$ cat config.mk
export PLATFORM = ihp-sg13g2
export DESIGN_NAME = seq_mem
export DESIGN_NICKNAME = d
export VERILOG_FILES = /design/src/rtl/sequence_checker_pkg.sv /design/src/rtl/sequence_checker_seq_mem.sv
export SDC_FILE = /design/constraint.sdc
export NUM_CORES = 1
export LEC_CHECK = 0
export ABC_CLOCK_PERIOD_IN_PS = 1700
export BUFFER_PORTS_ARGS = -buffer_cell sg13g2_buf_4
export CAP_MARGIN = 20
export CORE_AREA = 20 20 83 86
export CTS_CLUSTER_DIAMETER = 200
export DETAILED_ROUTE_END_ITERATION = 8
export DIE_AREA = 0 0 103 106
export HOLD_SLACK_MARGIN = 0.15
export PLACE_DENSITY = 0.71
export SYNTH_ARGS = -nofsm -noshare
export SYNTH_HDL_FRONTEND = slang
export SYNTH_SLANG_ARGS = --single-unit
$ cat constraint.sdc
create_clock -name clk -period 1.7 [get_ports clk]
set_input_delay 0.34 -clock clk [delete_from_list [all_inputs] [get_ports clk]]
set_output_delay 0.34 -clock clk [all_outputs]
set_load 0.01 [all_outputs]
$ cat src/rtl/sequence_checker_pkg.sv
// Shared types for the memory-tester sequence checker: FSM state encoding and default digit width.
package sequence_checker_pkg;

    localparam int DIGIT_W_DEF = 4;

    typedef enum logic [2:0] {
        S_IDLE    = 3'd0,
        S_CAPTURE = 3'd1,
        S_SHOW    = 3'd2,
        S_ENTRY   = 3'd3,
        S_PASS    = 3'd4,
        S_FAIL    = 3'd5
    } state_e;

endpackage

$ cat src/rtl/sequence_checker_seq_mem.sv
// Digit store for one round: single write port, two asynchronous read ports.
// Out-of-range read indices return 0 so callers may present a look-ahead index safely.
module seq_mem
    import sequence_checker_pkg::*;
#(
    parameter int DIGIT_W = DIGIT_W_DEF,
    parameter int SEQ_LEN = 4
) (
    input  logic               clk,
    input  logic               rst_n,
    input  logic               wr_en_i,
    input  logic [3:0]         wr_idx_i,
    input  logic [DIGIT_W-1:0] wr_data_i,
    input  logic [3:0]         rd_a_idx_i,
    output logic [DIGIT_W-1:0] rd_a_data_o,
    input  logic [3:0]         rd_b_idx_i,
    output logic [DIGIT_W-1:0] rd_b_data_o
);
    localparam int         AW      = (SEQ_LEN > 1) ? $clog2(SEQ_LEN) : 1;
    localparam logic [4:0] LEN_EXT = 5'(SEQ_LEN);

    logic [DIGIT_W-1:0] mem_q [SEQ_LEN];

    always_ff @(posedge clk or negedge rst_n) begin
        if (!rst_n) begin
            for (int i = 0; i < SEQ_LEN; i++) mem_q[i] <= '0;
        end else if (wr_en_i && ({1'b0, wr_idx_i} < LEN_EXT)) begin
            mem_q[wr_idx_i[AW-1:0]] <= wr_data_i;
        end
    end

    assign rd_a_data_o = ({1'b0, rd_a_idx_i} < LEN_EXT) ? mem_q[rd_a_idx_i[AW-1:0]] : '0;
    assign rd_b_data_o = ({1'b0, rd_b_idx_i} < LEN_EXT) ? mem_q[rd_b_idx_i[AW-1:0]] : '0;

endmodule

# Yosys cells after proc, flatten, opt, wreduce, memory -nomap -nowiden
# Cells that the tools add are included.
word_totals:
  regBits: 16
  inputBits: 19
  out_inout_bits: 8
  elab_cells: 27
op_classes:
  order_cmp: 7
  n_mux: 11
  bitwise: 3
  n_reduce_logical: 2
op_table:
  columns: ["operator", "count"]
  rows:
  - ["$mux 4", 7]
  - ["$bmux 4 s2", 2]
  - ["$bwmux 16", 1]
  - ["$lt 4x3->1 const B", 3]
  - ["$ge 3x3->1 const B", 3]
  - ["$not 2->3", 3]
  - ["$demux 4 s2", 1]
  - ["$lt 3x1->1 const B", 1]
  - ["$logic_and 1x1->1", 2]

# Depth between registers and ports, before layout
# Gate-level depths: netlist of run 1.
depth:
  word_depth: 6
  mapped_depth: 4
  ltp_nobuf: 3

# Worst setup path before layout of run 1
# Ideal clock, no wire load.
synth_timing:
  path_kind: "input to output"
  start: "in rd_a_idx_i[0]"
  end: "out rd_a_data_o[0]"
  arrival_ns: 0.848
  t_required_ns: 1.360
  setup_slack_ns: 0.512
  path_stages: 3
  n_path_buf: 1
  cell_sequence: "buf_1 -> mux4_1 -> and2_1"
synth_between:
  elab_chain_len: 5
  word_cells_on_any_way: 6
  classes_between: "order compare: 1; mux: 4; bitwise: 1"
synth_lines:
  columns: ["item", "line_no", "source"]
  rows:
  - ["start: declaration", "sequence_checker_seq_mem.sv:14", "input logic [3:0] rd_a_idx_i,"]
  - ["$not 2->3 (implied by the code)", "sequence_checker_seq_mem.sv:32", "assign rd_a_data_o = ({1'b0, rd_a_idx_i} < LEN_EXT) ? mem_q[rd_a_idx_i[AW-1:0]] : '0;"]
  - ["$bmux 4 s2", "sequence_checker_seq_mem.sv:32", null]
  - ["$mux 4 (implied by the code) (2 in a row)", "sequence_checker_seq_mem.sv:32", null]
  - ["$mux 4 *", "sequence_checker_seq_mem.sv:32", null]
  - ["end: declaration", "sequence_checker_seq_mem.sv:15", "output logic [DIGIT_W-1:0] rd_a_data_o,"]
# Every way passes the cells marked *; elsewhere a longest branch is shown, timed or not. The select of a mux whose other input is x is not followed.

# Worst setup path in the final report of run 1
layout_timing:
  start: "in rd_b_idx_i[0]"
  end: "out rd_b_data_o[2]"
layout_between:
  elab_chain_len: 5
  word_cells_on_any_way: 6
  classes_between: "order compare: 1; mux: 4; bitwise: 1"
layout_lines:
  columns: ["item", "line_no", "source"]
  rows:
  - ["start: declaration", "sequence_checker_seq_mem.sv:16", "input logic [3:0] rd_b_idx_i,"]
  - ["$not 2->3 (implied by the code)", "sequence_checker_seq_mem.sv:33", "assign rd_b_data_o = ({1'b0, rd_b_idx_i} < LEN_EXT) ? mem_q[rd_b_idx_i[AW-1:0]] : '0;"]
  - ["$bmux 4 s2", "sequence_checker_seq_mem.sv:33", null]
  - ["$mux 4 (implied by the code) (2 in a row)", "sequence_checker_seq_mem.sv:33", null]
  - ["$mux 4 *", "sequence_checker_seq_mem.sv:33", null]
  - ["end: declaration", "sequence_checker_seq_mem.sv:17", "output logic [DIGIT_W-1:0] rd_b_data_o"]
# Marks and branches as above.

==> summary.md, run 1 <==
| Metric | Value |
|---|---|
| Area of all sequential standard cells | 783.8 sq um |
| Remaining global-route overflow | 0 |
| Number of hold-slack violations in the final timing report | 0 |
| Number of max-fanout violations in the final report | 0 |
| Area share of the leading cell type in the synthesized netlist | 50.00% |
| Relative slew margins | 83.92% |
| Count of nets left with antenna violations after detail routing | 0 |
| Cells along the critical path | buf_4 > mux4_1 > and2_1 > buf_4 |
| Routed wire length | 2867 microns |
| Reg with most FFs | mem_q |
| Mean area per synthesized cell | 25.70 sq um |
| Startpoint Class | input pin |
| Clock Path Buffers | 2 |
| Area occupied by multi-input gates | 743.9 sq um |
| Num rows | 16 |
| H-tree Lvls | 2 |
| Most frequent standard cell in the layout excluding fill and tap cells | sg13g2_buf_4 |
| Required time worst endpoint | 1.36 ns |
| Upper clock frequency limit | 850.1 MHz |
| Post-layout minimum cycle time | 1.176 ns |
| Placed cells | 85 |
| Number of flip-flops under the largest register name | 16 |
| Via count normalized by instance count | 6.444 |
| Cell type contributing the most total cell area after synthesis | sg13g2_dfrbpq_1 |
| Core Footprint | 0.003774 sq mm |
| Worst-case clock skew | 0 ns |
| Detail Placement HPWL | 2349 microns |
| Setup Slack @ Placement | 0.4648 ns |
| Setup repair after global routing missed its margin | false |
| Endpoint arrival time on the critical path | 0.84 ns |
| Proportion of power drawn by the clock network | 13.8% |
| Antenna violations before repair | 0 |
| Sum of negative setup slack | 0 ns |
| Crit-path slowest cell | sg13g2_mux4_1 |
| Power dissipated by switching net loads | 0.0001639 W |
| Fraction of the yosys area taken by sequential cells | 50.00% |
| Gate count after technology mapping | 61 |
| Well-Tap Cells | 0 |
| GPL Wtd Cong | 0.5512 |
| Critical-path maximum fanout | 4 |
| Count of hold buffers inserted by post-cts repair | 0 |
| Type of the worst setup path | in2out |
| Worst Slack Setup Final | 0.5236 ns |
| Combinational share of power | 17.9% |
| Fraction of power spent switching nets | 17.00% |
| Post-route clock period utilization | 69.20% |
| Synth-to-layout area growth | 26.04% |
| Die outline width | 103 microns |
| Initial drt markers | 11 |
| Min-Delay Path Class | reg2reg |
| Max Cap Viol | 0 |
| Synth Register Bits | 16 |
| Die Outline Area | 0.01092 sq mm |
| All-Layer GR Usage | 4.027% |
| Max incr delay on CP | 0.23 ns |
| Critical path endpoint category | primary output |
| Routed WL per cell | 31.86 microns |
| CTS Sinks | 16 |
| Worst IR Drop VDD | 0.001594 V |
| Wire length of the first global-routing pass | 4449 microns |
| Antenna diode count | 0 |
| Most frequent CP cell | sg13g2_buf_4 |
| Total via count in the routed design | 580 |
| Number of global-route vias before repair | 653 |
| # nets final | 111 |
| Most frequent cells in the layout | sg13g2_buf_4 (26), sg13g2_mux2_1 (16), sg13g2_dfrbpq_1 (16) |
| Post-CTS setup buffers | 0 |
| Buffer type at the clock tree root | sg13g2_buf_2 |
| Count of different cell masters after synthesis | 10 |
| # DRC | 0 |
| Leading registers by flop count | mem_q (16) |
| Mapped Nets | 80 |
| Number of buffers created by CTS | 5 |
| Finished Layout Cells | 90 |
| Boundary pin count | 27 |
| Power share of the sequential group | 68.3% |
| Ratio of cells with drive above 1 in the final layout | 35.56% |
| Pin count of the biggest net entering global routing | 9 |
| TritonCTS clock tree | built |
| Final Max Slew Viols | 0 |
| Worst-Skew Late Latency | 0.17 ns |
| Vertical die dimension | 106 microns |
| Power density of the placed cells | 488.0 mW/mm^2 |
| Status | finished clean |
| Netlist area before placement | 0.001568 sq mm |
| Number of detailed-route iterations in the first pass | 3 |
| Count of yosys warnings during synthesis | 1 |
| Filler cell count | 197 |
| Clock-pin slew on the worst setup and hold paths | 0.05 ns |
| Transition time of the tightest slew-check pin | 0.4032 ns |
| Internal | 0.0008001 W |
| Port Buffers | 26 |
| Setup Viol. Count Final | 0 |
| Effective utilization at floorplan | 41.54% |
| Cells taking the most area after synthesis | sg13g2_dfrbpq_1 (50%), sg13g2_mux4_1 (19%), sg13g2_mux2_1 (19%) |
| Post-cts repair resize count | 0 |
| Static Leakage | 128.6 nW |
==> synth_stat cells <==
library cell	count
sg13g2_and2_1	8
sg13g2_and4_1	2
sg13g2_buf_1	4
sg13g2_dfrbpq_1	16
sg13g2_inv_1	2
sg13g2_mux2_1	16
sg13g2_mux4_1	8
sg13g2_nand4_1	2
sg13g2_nor2_1	2
sg13g2_nor2_2	1
==> final timing paths <==
path	from	to	slack [ns]	cells past startpoint
worst min register to register	mem_q[14]	mem_q[14]	0.33	1
worst min-delay path	mem_q[14]	mem_q[14]	0.33	1
max in group asynchronous	rst_n	mem_q[14]	1.05	2
min in group asynchronous	rst_n	mem_q[13]	0.37	1
worst max-delay path	rd_b_idx_i[0]	rd_b_data_o[2]	0.52	4
worst max register to register	mem_q[3]	mem_q[3]	1.27	1
==> through the flow <==
stage | hold slack [ns] | instance area [sq um] | util (%) | total power, W
global route | 0.3412 | 1976 | 52.36 | 0.001003
global placement | 0.3236 | 1931 | 51.15 | 0.0008373
detailed placement | 0.3239 | 1931 | 51.15 | 0.0008383
floorplan | 0.3085 | 1568 | - | 0.0007627
finish | 0.3332 | 1976 | 52.36 | 0.0009641
CTS | 0.3362 | 1976 | 52.36 | 0.0009681
==> worst max-delay path, delay by kind of cell <==
kind,cells,cell delay (ns)
multiplexers,1,0.23
AND/OR/NAND/NOR,1,0.08
buffers and inverters,2,0.18
==> cell families after synthesis <==
| family | count (synthesis) | synth area share (%) |
|---|---|---|
| and+or+nand+nor | 15 | 9.491 |
| muxes | 24 | 37.96 |
| DFF | 16 | 50.00 |
| buffers and inverters | 6 | 2.546 |
==> power by group through the flow <==
stage	logic [W]	clock network [W]	registers, W
floorplan	0.000112	0	0.000651
global placement	0.000171	0	0.000666
detailed placement	0.000173	0	0.000665
CTS	0.000174	0.000135	0.000659
global route	0.000185	0.000152	0.000666
finish	0.000173	0.000133	0.000658
==> layer usage <==
metal / wire, microns / up-vias / GRT usage (%)
Metal5: 0 / - / 0
Metal4: 19 / 0 / 0
Metal3: 1661 / 4 / 7.538
Metal2: 1187 / 266 / 8.690
Metal1: - / 310 / -
==> layout make-up <==
cell class,instances,area share [%]
flip-flops and latches,16,39.67
multi-input cells,39,37.65
repair buffers,28,19.83
clock buffers,5,2.296
inverters,2,0.5510
Note: power is estimated with default switching activity, not from simulation.
==> run 2: changes to the inputs <==
==> config.mk (replaced) <==
export PLATFORM = ihp-sg13g2
export DESIGN_NAME = seq_mem
export DESIGN_NICKNAME = d
export VERILOG_FILES = /design/src/rtl/sequence_checker_pkg.sv /design/src/rtl/sequence_checker_seq_mem.sv
export SDC_FILE = /design/constraint.sdc
export NUM_CORES = 1
export LEC_CHECK = 0
export ABC_AREA = 1
export ABC_CLOCK_PERIOD_IN_PS = 1000
export BUFFER_PORTS_ARGS = -buffer_cell sg13g2_buf_4
export CAP_MARGIN = 20
export CORE_MARGIN = 20
export CORE_UTILIZATION = 49
export CTS_CLUSTER_DIAMETER = 200
export DETAILED_ROUTE_END_ITERATION = 8
export HOLD_SLACK_MARGIN = 0.15
export PLACE_DENSITY = 0.84
export SYNTH_ARGS = -nofsm -noshare
export SYNTH_HDL_FRONTEND = slang
export SYNTH_SLANG_ARGS = --single-unit
==> constraint.sdc (replaced) <==
create_clock -name clk -period 1 [get_ports clk]
set_input_delay 0.2 -clock clk [delete_from_list [all_inputs] [get_ports clk]]
set_output_delay 0.2 -clock clk [all_outputs]
set_load 0.01 [all_outputs]
==> summary.md, run 2 <==
| Metric | Value |
|---|---|
| Status | finished clean |
| Critical-path maximum fanout | 2 |
| Number of global-route vias before repair | 1147 |
| Most frequent standard cell in the layout excluding fill and tap cells | sg13g2_nand2_1 |
| Die outline width | 103.1 microns |
| Fraction of the yosys area taken by sequential cells | 40.19% |
| Antenna violations before repair | 0 |
| Cell area reported after detailed placement | 0.002321 sq mm |
| Worst reg2reg endpoint | mem_q[8] |
| H-tree Lvls | 2 |
| Placed cells | 187 |
| Wire length of the first global-routing pass | 6811 microns |
| Xor and xnor fraction of the mapped netlist area | 0% |
| Final Max Slew Viols | 0 |
| Number of buffers created by CTS | 5 |
| Required time worst endpoint | 0.80 ns |
| Startpoint Class | flop |
| # nets final | 225 |
| GPL Wtd Cong | 0.5251 |
| Combinational share of power | 24.3% |
| Upper clock frequency limit | 1038 MHz |
| Post-route clock period utilization | 96.37% |
| Total via count in the routed design | 1268 |
| Count of yosys warnings during synthesis | 1 |
| Clock Path Buffers | 2 |
| Pin count of the biggest net entering global routing | 9 |
| Number of flip-flops under the largest register name | 16 |
| Most frequent cells in the layout | sg13g2_nand2_1 (57), sg13g2_buf_4 (23), sg13g2_buf_1 (22) |
| Remaining global-route overflow | 0 |
| Setup repair after global routing missed its margin | true |
| Effective utilization at floorplan | 54.71% |
| Synth-to-layout area growth | 32.00% |
| Initial drt markers | 80 |
| Setup Viol. Count Final | 0 |
| Worst setup slack for register-to-register paths | 0.50 ns |
| Number of detailed-route iterations in the first pass | 4 |
| Via count normalized by instance count | 6.216 |
| Main combinational cell family by area after synthesis | simple AND/OR/NAND/NOR gates |
| Worst-case clock skew | 0 ns |
| Internal | 0.001337 W |
| Finished Layout Cells | 204 |
| Layer carrying the most global-route usage | Metal2 |
| Number of max-fanout violations in the final report | 0 |
| Max Cap Viol | 0 |
| TritonCTS clock tree | built |
| Count of different cell masters after synthesis | 13 |
| Worst-Skew Late Latency | 0.18 ns |
| Ratio of cells with drive above 1 in the final layout | 31.86% |
| Crit path capture | rd_b_data_o[0] |
| Worst Slack Setup Final | 0.03628 ns |
| Transition time of the tightest slew-check pin | 0.2656 ns |
| # DRC | 0 |
| First element of the critical path | mem_q[4] |
| Antenna diode count | 0 |
| Count of hold buffers inserted by post-cts repair | 0 |
| Clock-pin slew on the worst setup and hold paths | 0.05 ns |
| Port Buffers | 26 |
| Setup Slack @ Placement | 0.06933 ns |
| Num rows | 15 |
| Routed wire length | 4448 microns |
| Boundary pin count | 27 |
| Gate count after technology mapping | 156 |
| Vertical die dimension | 103.1 microns |
| Proportion of power drawn by the clock network | 13.0% |
| Buffer type at the clock tree root | sg13g2_buf_2 |
| Basic-gate share of the synthesized area counting and, or, nand and nor cells | 44.74% |
| Power dissipated by switching net loads | 0.0004118 W |
| Relative slew margins | 89.41% |
| Mean area per synthesized cell | 12.50 sq um |
| Synth Register Bits | 16 |
| Power density of the placed cells | 679.2 mW/mm^2 |
| Reg-to-reg startpoint | mem_q[8] |
| Cell type contributing the most total cell area after synthesis | sg13g2_dfrbpq_1 |
| CTS Sinks | 16 |
| Detail Placement HPWL | 3619 microns |
| Area share of the leading cell type in the synthesized netlist | 40.19% |
| Static Leakage | 78.59 nW |
| Final core utilization | 72.21% |
| Min-Delay Path Class | in2async |
| Number of hold-slack violations in the final timing report | 0 |
| Type of the worst setup path | reg2out |
| Critical path endpoint category | primary output |
| Compound-Gate Fraction of Synth Area | 3.721% |
| Post-layout minimum cycle time | 0.9637 ns |
| Routed WL per cell | 21.80 microns |
| Leading registers by flop count | mem_q (16) |
| Power share of the sequential group | 62.6% |
| Global-route Metal3 utilization | 8.508% |
| Count of nets left with antenna violations after detail routing | 0 |
| Most used flip-flop cell after synthesis | sg13g2_dfrbpq_1 |
| Multiplexer share of the synthesized area | 0% |
| Cells taking the most area after synthesis | sg13g2_dfrbpq_1 (40%), sg13g2_nand2_1 (24%), sg13g2_nand4_1 (11%) |
| Endpoint arrival time on the critical path | 0.76 ns |
| Worst IR Drop VDD | 0.02002 V |
| Mapped Nets | 175 |
| Depth of the worst register-to-register path | 3 |
| All-Layer GR Usage | 5.771% |
| Reg with most FFs | mem_q |
| Die Outline Area | 0.01063 sq mm |
| Global Route Metal2 Usage | 15.14% |
| Well-Tap Cells | 0 |
| Finished Cell Area | 0.002575 sq mm |
| Netlist area before placement | 0.001950 sq mm |
| Most common library cells after synthesis | sg13g2_nand2_1 (64), sg13g2_inv_1 (20), sg13g2_nand4_1 (20) |
| Leading cell type by number of instances after synthesis | sg13g2_nand2_1 |
| Final-layout worst hold slack | 0.2025 ns |
| Fraction of power spent switching nets | 23.55% |
| Core Footprint | 0.003565 sq mm |
| Metal4 global-route usage | 0.3636% |
run 2: what timing repair did:
| action | in CTS | in global routing |
|---|---|---|
| pin swaps | 1 | 15 |
| setup endpoints to repair | 1 | 8 |
| setup buffers | 1 | 11 |
| resized for setup | 0 | 36 |
run 2: critical path, stage by stage, from the launching register on:
cell and delay, ns:
sg13g2_dfrbpq_1 0.19, sg13g2_inv_2 0.04, sg13g2_nand2_1 0.04, sg13g2_nand3_1 0.11
sg13g2_a21oi_2 0.11, sg13g2_buf_8 0.09
run 2: kinds of logic after synthesis:
| family | count (synthesis) |
|---|---|
| compound gates | 8 |
| buf+inv | 28 |
| flops | 16 |
| simple gates | 104 |
run 2: cell type report:
type / instances / area (sq um)
Clock buffer: 5 / 45.36
Inverter: 23 / 170.6
Timing Repair Buffer: 48 / 564.3
Multi-Input combinational cell: 112 / 992.5
Fill cell: 175 / 990.7
Sequential cell: 16 / 802.0
run 2: worst min path at each step:
| stage | to | slack [ns] | cells after the start |
|---|---|---|---|
| after global placement | mem_q[13] | 0.28 | 2 |
| final | mem_q[13] | 0.20 | 1 |
| after detailed placement | mem_q[6] | 0.29 | 2 |
| after CTS | mem_q[8] | 0.20 | 3 |
| after global routing | mem_q[13] | 0.19 | 1 |
| after floorplan | mem_q[0] | 0.27 | 2 |
run 2: power by group through the flow:
stage / logic [W] / registers [W] / clock network, W
final: 0.000426 / 0.00110 / 0.000228
after global routing: 0.000473 / 0.00110 / 0.000260
after CTS: 0.000341 / 0.00107 / 0.000230
after detailed placement: 0.000336 / 0.00109 / 0
after global placement: 0.000324 / 0.00108 / 0
after floorplan: 0.000206 / 0.00107 / 0
run 2: metrics by stage:
stage | total power (W) | setup TNS [ns]
3_5_place_dp | 0.001422 | 0
2_1_floorplan | 0.001275 | 0
3_3_place_gp | 0.001407 | 0
6_report | 0.001749 | 0
4_1_cts | 0.001646 | 0
5_1_grt | 0.001833 | -0.07194
run 2: routing by layer:
metal | up-vias | wire length (microns)
Metal1 | 623 | -
Metal2 | 573 | 2153
Metal3 | 72 | 2013
Metal4 | 0 | 281
Metal5 | - | 0
